$ cat src/rtl/safety_island_pkg.sv
// Shared types and register map for the safety island boot controller.
package safety_island_pkg;

  typedef enum logic [1:0] {
    BOOT_JTAG      = 2'b00,
    BOOT_PRELOADED = 2'b01
  } bootmode_e;

  localparam logic [11:0] REG_BOOT_ADDR   = 12'h000;
  localparam logic [11:0] REG_START       = 12'h004;
  localparam logic [11:0] REG_CORE_STATUS = 12'h008;
  localparam logic [11:0] REG_BOOTMODE    = 12'h00C;

  typedef enum logic [2:0] {
    ST_HOLD,
    ST_WAIT_START,
    ST_RUN,
    ST_DONE,
    ST_ERR
  } boot_state_e;

endpackage

$ cat src/rtl/safety_island_boot_ctrl.sv
// Safety island boot controller: register file plus boot sequencing FSM.
module safety_island_boot_ctrl
  import safety_island_pkg::*;
#(
  parameter logic [31:0] BaseAddr        = 32'h6000_0000,
  parameter logic [31:0] BootRomOffset   = 32'h0000_1000,
  parameter int unsigned ResetHoldCycles = 8
) (
  input  logic        clk_i,
  input  logic        rst_ni,
  input  logic [1:0]  bootmode_i,
  input  logic        reg_req_i,
  input  logic        reg_we_i,
  input  logic [11:0] reg_addr_i,
  input  logic [31:0] reg_wdata_i,
  output logic        reg_gnt_o,
  output logic        reg_rvalid_o,
  output logic [31:0] reg_rdata_o,
  output logic        reg_err_o,
  output logic        core_rst_no,
  output logic        fetch_en_o,
  output logic [31:0] boot_addr_o,
  output logic        eoc_o,
  output logic [30:0] exit_code_o,
  output logic        boot_err_o
);

  // Sum wraps modulo 2^32 by construction of the 32-bit result.
  localparam logic [31:0] JtagAddr = BaseAddr + BootRomOffset;
  localparam logic [7:0]  HoldLast = 8'(ResetHoldCycles - 1);

  boot_state_e state_q, state_d;
  logic [7:0]  hold_cnt_q;
  logic [1:0]  bootmode_q;
  logic [31:0] boot_addr_reg_q, boot_addr_q, core_status_q;
  logic        start_pending_q;
  logic        rvalid_q, err_q;
  logic [31:0] rdata_q;

  logic        mapped, wr, rd, hold_last, run_entry;
  logic [31:0] rd_mux;

  assign reg_gnt_o    = reg_req_i;
  assign reg_rvalid_o = rvalid_q;
  assign reg_rdata_o  = rdata_q;
  assign reg_err_o    = err_q;
  assign boot_addr_o  = boot_addr_q;
  assign eoc_o        = core_status_q[31];
  assign exit_code_o  = core_status_q[30:0];

  // Address decode and read mux; misaligned offsets simply never match.
  always_comb begin
    mapped = 1'b1;
    rd_mux = '0;
    case (reg_addr_i)
      REG_BOOT_ADDR:   rd_mux = boot_addr_reg_q;
      REG_START:       rd_mux = {31'b0, start_pending_q};
      REG_CORE_STATUS: rd_mux = core_status_q;
      REG_BOOTMODE:    rd_mux = {30'b0, bootmode_q};
      default:         mapped = 1'b0;
    endcase
    wr = reg_req_i && reg_we_i && mapped;
    rd = reg_req_i && !reg_we_i && mapped;
  end

  // Next-state and core control outputs.
  always_comb begin
    state_d     = state_q;
    core_rst_no = 1'b0;
    fetch_en_o  = 1'b0;
    boot_err_o  = 1'b0;
    hold_last   = (hold_cnt_q == HoldLast);
    case (state_q)
      ST_HOLD: begin
        if (hold_last) begin
          case (bootmode_e'(bootmode_i))
            BOOT_JTAG:      state_d = ST_RUN;
            BOOT_PRELOADED: state_d = ST_WAIT_START;
            default:        state_d = ST_ERR;
          endcase
        end
      end
      ST_WAIT_START: begin
        core_rst_no = 1'b1;
        if (start_pending_q) state_d = ST_RUN;
      end
      ST_RUN: begin
        core_rst_no = 1'b1;
        fetch_en_o  = 1'b1;
        if (core_status_q[31]) state_d = ST_DONE;
      end
      ST_DONE: begin
        core_rst_no = 1'b1;
        fetch_en_o  = 1'b1;
      end
      default: boot_err_o = 1'b1;
    endcase
    run_entry = (state_d == ST_RUN) && (state_q != ST_RUN);
  end

  // State, register file and response pipeline; register writes land after
  // the FSM's own updates so a coinciding write always takes effect.
  always_ff @(posedge clk_i) begin
    if (!rst_ni) begin
      state_q         <= ST_HOLD;
      hold_cnt_q      <= '0;
      bootmode_q      <= '0;
      boot_addr_reg_q <= BaseAddr;
      boot_addr_q     <= BaseAddr;
      core_status_q   <= '0;
      start_pending_q <= 1'b0;
      rvalid_q        <= 1'b0;
      rdata_q         <= '0;
      err_q           <= 1'b0;
    end else begin
      state_q <= state_d;
      if (state_q == ST_HOLD && !hold_last) hold_cnt_q <= hold_cnt_q + 8'd1;
      if (state_q == ST_HOLD && hold_last)  bootmode_q <= bootmode_i;
      if (run_entry) begin
        // Only the Jtag path goes straight from HOLD to RUN.
        boot_addr_q     <= (state_q == ST_HOLD) ? JtagAddr : boot_addr_reg_q;
        start_pending_q <= 1'b0;
      end
      if (wr) begin
        case (reg_addr_i)
          REG_BOOT_ADDR:   boot_addr_reg_q <= reg_wdata_i;
          REG_START:       if (reg_wdata_i[0]) start_pending_q <= 1'b1;
          REG_CORE_STATUS: core_status_q <= reg_wdata_i;
          default: ;
        endcase
      end
      rvalid_q <= reg_req_i;
      rdata_q  <= rd ? rd_mux : '0;
      err_q    <= reg_req_i && !mapped;
    end
  end

endmodule

$ cat config.mk
export PLATFORM = ihp-sg13g2
export DESIGN_NAME = safety_island_boot_ctrl
export DESIGN_NICKNAME = d
export VERILOG_FILES = /design/src/rtl/safety_island_pkg.sv /design/src/rtl/safety_island_boot_ctrl.sv
export SDC_FILE = /design/constraint.sdc
export NUM_CORES = 1
export LEC_CHECK = 0
export BUFFER_PORTS_ARGS = -buffer_cell sg13g2_buf_2
export CORE_MARGIN = 20
export CORE_UTILIZATION = 35
export CTS_BUF_LIST = sg13g2_buf_8
export DETAILED_ROUTE_END_ITERATION = 10
export PLACE_DENSITY = 0.54
export SLEW_MARGIN = 20
export SYNTH_ARGS = -nofsm -noshare
export SYNTH_HDL_FRONTEND = slang
export SYNTH_SLANG_ARGS = --single-unit
$ cat constraint.sdc
create_clock -name clk_i -period 3.65 [get_ports clk_i]
set_clock_uncertainty 0.1 [all_clocks]
set_input_delay 0.1825 -clock clk_i [delete_from_list [all_inputs] [get_ports clk_i]]
set_output_delay 0.1825 -clock clk_i [all_outputs]
set_load 0.1 [all_outputs]
[Word level (Yosys, flattened, before mapping)]
Cells that the tools add are included.
Word-level totals
  register bits: 144
  bits of input ports: 50
  logic and storage cells: 57
  output and inout port bits: 102
Cells by class
  reductions and logical operators: 21
  equality and inequality tests: 10
  mux-type cells: 15
  add/sub/neg operators: 1
Operators by type and width (number)
  $pmux 32 s4: 1
  $mux 32: 1
  $eq 12x4->1 const B: 2
  $eq 12x3->1 const B: 1
  $logic_not 12->1: 1
  $eq 3x2->1 const B: 3
  $mux 3: 3
  $pmux 3 s3: 1
  $add 8x1->8 const B: 1
  $eq 8x3->1 const B: 1
  $logic_and 1x1->1: 8
  $mux 1: 8
  $reduce_or 4->1: 2
  $pmux 3 s2: 1
  $reduce_and 2->1: 3
  $eq 3x1->1 const B: 1
  $logic_not 1->1: 3
  $logic_not 3->1: 1
  $ne 3x2->1 const B: 1
  $reduce_or 3->1: 1
  $eq 2x1->1 const B: 1
  $logic_not 2->1: 1
  $reduce_or 2->1: 1

[Logic depth before layout (Yosys ltp)]
Gate-level depths: netlist of the first run.
  depth in word-level cells: 10
  gate-level depth with buffers: 9
  mapped depth without buffers: 5

[Worst setup path after synthesis of the first run]
Ideal clock, no wire load.
  kind: register -> register
  start: reg state_q[2]
  end: reg boot_addr_q[12] (netlist: boot_addr_o[12])
  cell stages (with the launch flop): 9
  setup time: 138 ps
  path buffers: 3
  clock period less this slack: 1737 ps
  slack: 1913 ps
  arrival time: 1499 ps
  data required time: 3412 ps
  cells stage by stage: dfrbpq_1 nor3_2 and4_1 buf_4 a221oi_1 nand3_1 buf_8 buf_16 a221oi_1
Between the ends
  cells in the longest elaborated chain, start to end: 4
  elaborated cells between the ends (all ways): 11
  classes of those cells: eq/ne: 4; mux: 5; reduce/logical: 2
Ends and longest elaborated chain
  start: declaration: line safety_island_boot_ctrl.sv:32  | boot_state_e state_q, state_d;
  start signal: assignment: line safety_island_boot_ctrl.sv:116  | state_q <= state_d;
  $eq 3x2->1, or another cell as far along: line safety_island_boot_ctrl.sv:73  | case (state_q)
  $pmux 3 s3: line safety_island_boot_ctrl.sv:73
  $eq 3x2->1: line safety_island_boot_ctrl.sv:98  | run_entry = (state_d == ST_RUN) && (state_q != ST_RUN);
  $logic_and 1x1->1: line safety_island_boot_ctrl.sv:98
  end signal: assignment: line safety_island_boot_ctrl.sv:109  | boot_addr_q <= BaseAddr;
  end signal: assignment: line safety_island_boot_ctrl.sv:121  | boot_addr_q <= (state_q == ST_HOLD) ? JtagAddr : boot_addr_reg_q;
  end: declaration: line safety_island_boot_ctrl.sv:35  | logic [31:0] boot_addr_reg_q, boot_addr_q, core_status_q;
Several ways; a longest one is shown, not always the timed one.
A chain may end at the register's enable or synchronous reset.

[Final worst setup path of the first run]
  start: reg state_q[2]
  end: reg boot_addr_q[8] (netlist: boot_addr_o[8])
The elaborated chain is that of the path after synthesis.

==> impl_metrics.ini, run 1 <==
[outcome]
status = finished with violations
violations = max-fanout violations

[detailed_routing]
wl_metal2_um = 14100
vias = 5219
wl_metal3_um = 12100
detail_route.first_pass.iterations = 4
wl_metal4_um = 200
drc = 0
drt_wl_total_um = 26400
ant_nets = 0
drtIter0Drc = 144
viasPerCell = 5.06
detail_route.wl_per_cell_um = 25.6

[cells_and_area]
nNetsFinal = 1067
fillers = 1943
synthToLayoutAreaGrowth_pct = 34.9
fin_cells = 1031
fin_util_pct = 48.9
drive_gt1_share_pct = 20.3
antenna_cells = 0
final_area_mm2 = 0.0159

[place]
dp_slack_ps = 1350
place_area_mm2 = 0.0141
globalplace.congestion = 0.559
portBuffers = 151
place_inst = 930
post-dp-hpwl_um = 20300

[floorplan]
core_area_mm2 = 0.0326
tapCellCount = 0
boundaryPins = 152
rows = 47
die_x_um = 224
initial_core_util_pct = 36.2
die_h_um = 224
dieArea_mm2 = 0.0500

[yosys]
synth_area_leaders = dfrbpq_1, nand2b_1, a21oi_1
yosys.area.top_type = dfrbpq_1
synth_cells = 628
ys_seq_elements = 144
avgSynthCellArea_um2 = 18.8
ys_types = 33
ys_seq_area_share_pct = 59.8
ys_top_cells_by_count = dfrbpq_1, nand2_1, nand2b_1
syn_area_mm2 = 0.0118
synth_ff_type = dfrbpq_1
yosysMostFrequentCell = dfrbpq_1
synth.top_cell.area_share_pct = 59.8
yosys_warnings = 1

[power]
ir_drop_mv = 4.60
switching_share_pct = 15.4
power_mw = 3.76
leakage_nw = 1120
clkPwrFrac_pct = 40.3
seq_power_share_pct = 56.9
p_sw_mw = 0.580
power_frac_comb_pct = 2.7
powerDensity_mw_per_mm2 = 236
intPower_mw = 3.18

[timing]
fin_ws_ps = 1600
min_period_ps = 2050
hold_viol = 0
whs_ps = 59.6
slew_headroom_pct = 76.0
max_freq_mhz = 488
setup_viol = 0
fin_crit_sh_pct = 56.2
tightest_slew_ps = 601
grt_setup_unrepaired = no
maxSlewViolCount = 0
drv_fanout = 1
tns_ps = 0

[grt]
grt_overflow = 0
grt_max_degree = 17
grt_first_pass_wirelength_um = 40000
grt_use_total_pct = 7.08
grt_pass1_vias = 5581
grt_antenna_before_repair = 0

[critical_path]
startpoint_type = flip-flop
arrival_ps = 2140
rrSetupSlack_ps = 1600
crit_path_max_fanout = 8
r2r-start = state_q[2]
path_class = flip-flop to flip-flop
worst-r2r-cell-count = 7
reg2reg_to = boot_addr_o[8]
cp-end-kind = flip-flop
cp_data_required_time_ps = 3740

[clock_tree]
clk-insertion-delay-late_ps = 300
cts_setup_buffers = 0
cts_hold_buf = 36
cts.clk_slew.worst_paths_ps = 30
tritoncts = done
cts_buffer_depth = 3
root_buffer = buf_8
cts_resized = 0
cts_sinks = 144
htreeDepth = 5
cts_buffers = 49

[worst_hold_path]
hold_depth = 4
worstHoldStart = reg_we_i
worstHoldEndpoint = reg_rdata_o[0]
hp-class = primary input to flip-flop

[flow_run]
timing.max_cap.violations = 0
[state kept, by name, summed over array words and instances, names as in the netlist]
register,flops
boot_addr_o,32
boot_addr_reg_q,32
core_status_q,32
reg_rdata_o,32
hold_cnt_q,8
state_q,3
bootmode_q,2
reg_err_o,1
reg_rvalid_o,1
start_pending_q,1
[worst max-delay path, stage by stage, from the launching register on]
cell      delay, ps
dfrbpq_1        220
nor3_2          220
and4_1          260
a221oi_1        140
nand3_1         200
buf_1           280
buf_1           300
mux2_1          220
[cells by family after synthesis]
| family | after synthesis | share of synthesized area, % |
|---|---|---|
| flip-flops | 144 | 59.8 |
| multiplexers | 34 | 5.45 |
| AND/OR/NAND/NOR | 280 | 20.1 |
| XOR/XNOR | 7 | 0.861 |
| AO/OA/AOI/OAI | 106 | 8.80 |
| buffers and inverters | 56 | 4.89 |
| other | 1 | 0.0615 |
[worst max-delay path by stage]
stage	slack (ps)	start	endpoint	depth (start not counted)
after floorplan	1910	state_q[2]	boot_addr_o[12]	8
after global placement	1460	reg_addr_i[4]	boot_addr_reg_q[26]	9
after detailed placement	1350	reg_addr_i[4]	boot_addr_reg_q[26]	9
after CTS	1550	state_q[2]	boot_addr_o[8]	7
after global routing	1390	state_q[2]	boot_addr_o[7]	7
final	1600	state_q[2]	boot_addr_o[8]	7
[power groups by stage]
stage                     clock (mW)  sequential, mW  combinational (mW)
final                           1.52            2.14               0.103
after global routing            1.61            2.14               0.114
after CTS                       1.54            2.14               0.102
after detailed placement           0            2.16              0.0772
after global placement             0            2.16              0.0777
after floorplan                    0            2.16              0.0404
[placed cells by master (no fill, tap or decap), types with 2 or more instances in the layout]
cell type,count
nand2_1,72
nand3_1,7
xnor2_1,2
dlygate4sd3_1,36
mux2_2,3
dfrbpq_1,144
xor2_1,5
a21oi_1,69
buf_1,55
and2_1,65
nor3_2,2
nor2b_1,5
nand4_1,3
buf_8,49
a221oi_1,2
tiehi,144
nand2b_1,72
nor4_1,3
nor2_1,44
a21o_1,3
nor3_1,2
a22oi_1,31
and4_1,2
inv_1,22
mux2_1,30
buf_2,153
[layer usage]
| metal | global-route usage (%) | vias to the layer above | share of wire [%] |
|---|---|---|---|
| Metal5 | 0 | - | 0.027 |
| Metal3 | 11.7 | 29 | 46 |
| Metal1 | - | 2854 | - |
| Metal2 | 17.2 | 2332 | 53 |
| Metal4 | 0 | 4 | 0.76 |
[cell type report]
cell class                 instances  area (um2)  share of cell area [%]
sequential                       144        7050                    44.3
inverter                           7        39.9                   0.251
clock buffer                      49        1160                    7.26
timing repair buffer             244        2380                    14.9
multi-input combinational        427        4160                    26.1
clock inverter                    16        87.1                   0.547
tie                              144        1050                    6.57
(Power assumes the default switching activity.)
==> inputs of run 2 (changes only) <==
==> constraint.sdc (replaced) <==
create_clock -name clk_i -period 2.1 [get_ports clk_i]
set_clock_uncertainty 0.1 [all_clocks]
set_input_delay 0.105 -clock clk_i [delete_from_list [all_inputs] [get_ports clk_i]]
set_output_delay 0.105 -clock clk_i [all_outputs]
set_load 0.1 [all_outputs]
==> run 2 against run 1 <==
Effect of this change: global-route usage barely moved; worst setup slack got worse by 1200 ps; via count barely moved; critical endpoint is now boot_addr_o[13]; clock power rose by 72%; critical path type unchanged; final cell count rose by 1.7%; the run still ends with max-fanout violations unresolved; maximum frequency rose by 20%; clock-buffer cell count did not move; flip-flop and latch count did not move.
==> impl_metrics.ini, run 2 (synthesis gave the netlist of run 1 again) <==
[outcome]
status = finished with violations
violations = max-fanout violations

[power]
ir_drop_mv = 6.80
power_mw = 6.51
leakage_nw = 1120
powerDensity_mw_per_mm2 = 404

[place]
portBuffers = 151
place_area_mm2 = 0.0142
globalplace.congestion = 0.567
post-dp-hpwl_um = 20500

[floorplan]
core_area_mm2 = 0.0326
rows = 47
dieArea_mm2 = 0.0500
tapCellCount = 0
boundaryPins = 152
initial_core_util_pct = 36.2
die_h_um = 224
die_x_um = 224

[cells_and_area]
nNetsFinal = 1085
antenna_cells = 0
final_cell_mix = buf_2, dfrbpq_1, tiehi
final_area_mm2 = 0.0161
fin_util_pct = 49.4
drive_gt1_share_pct = 20.9
fillers = 1921
final_common_cell = buf_2
synthToLayoutAreaGrowth_pct = 36.5

[critical_path]
cp_slowest_stage_delay_ps = 270
cp-end-kind = flip-flop
worst-r2r-cell-count = 7
cp_data_required_time_ps = 2180
crit_chain = nor3_2, and4_1, a221oi_1, nand3_1, buf_1, buf_1, mux2_1
r2r-start = state_q[2]
worst-path-buf-inv = 2
slowest_stage = and4_1
reg2reg_to = boot_addr_o[13]
cpLargestDelayFamily = simple AND/OR/NAND/NOR gates
rrSetupSlack_ps = 390
startpoint_type = flip-flop
critPathMostFrequentCell = buf_1
path_class = flip-flop to flip-flop
arrival_ps = 1800
crit_path_max_fanout = 8

[grt]
grt_overflow = 0
grt_use_total_pct = 7.04
grt_util_metal2_pct = 17.0
grt_first_pass_wirelength_um = 39900
top_usage_layer = Metal2
grt_pass1_vias = 5576
gr-usage-metal4_pct = 0
grt_antenna_before_repair = 0
grt_use_metal3_pct = 11.7
grt_max_degree = 17

[detailed_routing]
detail_route.first_pass.iterations = 4
drt_wl_total_um = 26100
wl_metal4_um = 140
viasPerCell = 4.98
vias = 5224
ant_nets = 0
drtIter0Drc = 165
wl_metal2_um = 14000
wl_metal3_um = 12000
detail_route.wl_per_cell_um = 24.9
drc = 0

[flow_run]
timing.max_cap.violations = 0

[clock_tree]
root_buffer = buf_8
cts.clk_slew.worst_paths_ps = 30
tritoncts = done
clk-insertion-delay-late_ps = 300
cts_buffer_depth = 3
cts_buffers = 49
cts_resized = 0
htreeDepth = 5
cts_sinks = 144

[timing]
grt_setup_unrepaired = no
maxSlewViolCount = 0
whs_ps = 187
slew_headroom_pct = 84.3
tns_ps = 0
max_freq_mhz = 584
setup_viol = 0
fin_crit_sh_pct = 81.5
tightest_slew_ps = 395
min_period_ps = 1710
drv_fanout = 1
hold_viol = 0

[worst_hold_path]
worstHoldStart = reg_addr_i[8]
worstHoldEndpoint = boot_addr_reg_q[21]
hp-class = primary input to flip-flop
hold_depth = 7
-- run 2: cell count changes in the layout (fill, tap and decap cells not counted) --
cell / previous run / this run
buf_4: 0 / 1
buf_2: 153 / 162
buf_1: 55 / 59
dlygate4sd3_1: 36 / 40
-- run 2: area by class of cell --
class | count | area [um2] | share of cell area (%)
clock buffers | 49 | 1160 | 7.18
clock inverters | 16 | 87.1 | 0.541
inverters | 7 | 39.9 | 0.248
multi-input cells | 427 | 4160 | 25.8
flip-flops and latches | 144 | 7050 | 43.8
tie cells | 144 | 1050 | 6.49
repair buffers | 262 | 2570 | 15.9
-- run 2: where the power goes --
group | internal, mW | switching (mW)
combinational | 0.0827 | 0.0997
clock | 1.73 | 0.882
sequential | 3.71 | 0.00348
-- run 2: metal layers --
| layer | part of all wire [%] | vias up |
|---|---|---|
| Metal1 | - | 2896 |
| Metal2 | 54 | 2304 |
| Metal3 | 46 | 24 |
| Metal4 | 0.54 | 0 |
| Metal5 | 0 | - |
-- run 2: worst max path at each step --
stage,startpoint,end,slack (ps),depth (start not counted)
after floorplan,state_q[2],boot_addr_o[12],360,8
after global placement,reg_addr_i[4],core_status_q[8],410,9
after detailed placement,state_q[2],boot_addr_o[17],370,7
after CTS,state_q[2],boot_addr_o[17],370,7
after global routing,state_q[2],boot_addr_o[13],230,7
final,state_q[2],boot_addr_o[13],390,7
-- run 2: through the flow --
stage	setup WS, ps	std cells
after floorplan	363	771
after global placement	413	944
after detailed placement	372	944
after CTS	372	1049
after global routing	235	1049
final	388	1049
-- run 2: tightest hold or removal path, cell delays in order --
cell	delay, ps
buf_2	50
nor2_1	30
nand3_1	70
nor4_1	70
buf_2	110
nand2_1	50
a21oi_1	60
-- run 2: repair_timing --
action	CTS	global route
hold buffers	40	0
setup buffers	0	0
endpoints found under the hold margin	73	0
==> inputs of run 3 (changes only) <==
==> constraint.sdc (replaced) <==
create_clock -name clk_i -period 1.76 [get_ports clk_i]
set_clock_uncertainty 0.1 [all_clocks]
set_input_delay 0.088 -clock clk_i [delete_from_list [all_inputs] [get_ports clk_i]]
set_output_delay 0.088 -clock clk_i [all_outputs]
set_load 0.1 [all_outputs]
==> run 3 against run 2 <==
Effect of this change: the run still ends with max-fanout violations unresolved; first-iteration DRC count rose by 9.1%; sequential power is 19% higher; critical path depth unchanged.
==> impl_metrics.ini, run 3 (synthesis gave the netlist of run 1 again) <==
[timing]
hold_viol = 0
slew_headroom_pct = 90.5
maxSlewViolCount = 0
tns_ps = 0
max_freq_mhz = 625
whs_ps = 88.3
fin_ws_ps = 161
drv_fanout = 1
tightest_slew_ps = 238
setup_viol = 0
grt_setup_unrepaired = no
min_period_ps = 1600
fin_crit_sh_pct = 90.8

[place]
globalplace.congestion = 0.562
post-dp-hpwl_um = 20300
dp_slack_ps = 176
portBuffers = 151

[critical_path]
cp-end-kind = flip-flop
arrival_ps = 1680
rrSetupSlack_ps = 160
cp_data_required_time_ps = 1840
critPathLaunch = hold_cnt_q[0]
path_class = flip-flop to flip-flop
crit_path_max_fanout = 8
crit_chain = and3_1, and4_1, a221oi_1, nand3_1, buf_1, buf_2, mux2_2
startpoint_type = flip-flop
r2r-start = hold_cnt_q[0]
cp_slowest_stage_delay_ps = 250
slowest_stage = and4_1

[clock_tree]
clk-insertion-delay-late_ps = 300
cts_buffer_depth = 3
cts_setup_buffers = 0
cts_resized = 0
cts_hold_buf = 40
cts.clk_slew.worst_paths_ps = 20
cts_buffers = 49
cts_sinks = 144
htreeDepth = 5
tritoncts = done
root_buffer = buf_8

[grt]
grt_antenna_before_repair = 0
grt_overflow = 0
grt_use_total_pct = 7.01
grt_max_degree = 17
grt_first_pass_wirelength_um = 40000
grt_pass1_vias = 5612

[cells_and_area]
nNetsFinal = 1085
final_cell_mix = buf_2, dfrbpq_1, tiehi
final_common_cell = buf_2
synthToLayoutAreaGrowth_pct = 36.6
antenna_cells = 0
fin_util_pct = 49.5
drive_gt1_share_pct = 21.0

[floorplan]
die_h_um = 224
dieArea_mm2 = 0.0500
boundaryPins = 152
initial_core_util_pct = 36.2
core_area_mm2 = 0.0326
die_x_um = 224
rows = 47
tapCellCount = 0

[power]
switching_share_pct = 15.2
power_mw = 7.78
p_sw_mw = 1.19
intPower_mw = 6.59
clkPwrFrac_pct = 40.2
ir_drop_mv = 7.04
seq_power_share_pct = 57.0
powerDensity_mw_per_mm2 = 483
power_frac_comb_pct = 2.8
leakage_nw = 1110

[detailed_routing]
drtIter0Drc = 180
drt_wl_total_um = 26100
viasPerCell = 4.99
drc = 0
vias = 5235
detail_route.wl_per_cell_um = 24.9
ant_nets = 0
detail_route.first_pass.iterations = 4

[outcome]
violations = max-fanout violations
status = finished with violations

[flow_run]
timing.max_cap.violations = 0

[worst_hold_path]
worstHoldStart = reg_addr_i[9]
hp-class = primary input to flip-flop
-- run 3: layout make-up --
| cell class | count | area, um2 |
|---|---|---|
| Inverter | 7 | 39.9 |
| Fill cell | 1936 | 16500 |
| Timing Repair Buffer | 262 | 2570 |
| Sequential cell | 144 | 7050 |
| Tie cell | 144 | 1050 |
| Clock inverter | 16 | 87.1 |
| Multi-Input combinational cell | 427 | 4160 |
| Clock buffer | 49 | 1160 |
-- run 3: worst paths after layout --
kind,end,cells after the start
hold reg to reg,boot_addr_o[12],2
hold / removal,reg_err_o,5
setup reg to reg,boot_addr_o[24],7
setup / recovery,boot_addr_o[24],7
-- run 3: worst max-delay path: cells and delay by family (launching register included) --
kind,cells,cell delay [ps]
buf+inv,2,330
simple gates,3,510
compound gates,1,140
flops,1,200
mux,1,200
-- run 3: per-stage QoR --
stage	instances	area (um2)
6_report	1049	16100
5_1_grt	1049	16100
4_1_cts	1049	16100
3_5_place_dp	944	14200
3_3_place_gp	944	14200
2_1_floorplan	771	12800
-- run 3: layer usage --
metal / share of wire (%) / wire length, um / up-vias / GRT usage, %
Metal3: 47 / 12200 / 33 / 12.0
Metal2: 52 / 13600 / 2307 / 16.5
Metal1: - / - / 2895 / -
Metal4: 0.90 / 236 / 0 / 0
Metal5: 0 / 0 / - / 0
-- run 3: power by group through the flow --
stage / clock [mW] / combinational [mW] / sequential (mW)
CTS: 3.17 / 0.215 / 4.44
detailed placement: 0 / 0.159 / 4.47
floorplan: 0 / 0.0837 / 4.48
global route: 3.32 / 0.241 / 4.43
finish: 3.13 / 0.216 / 4.44
global placement: 0 / 0.160 / 4.47
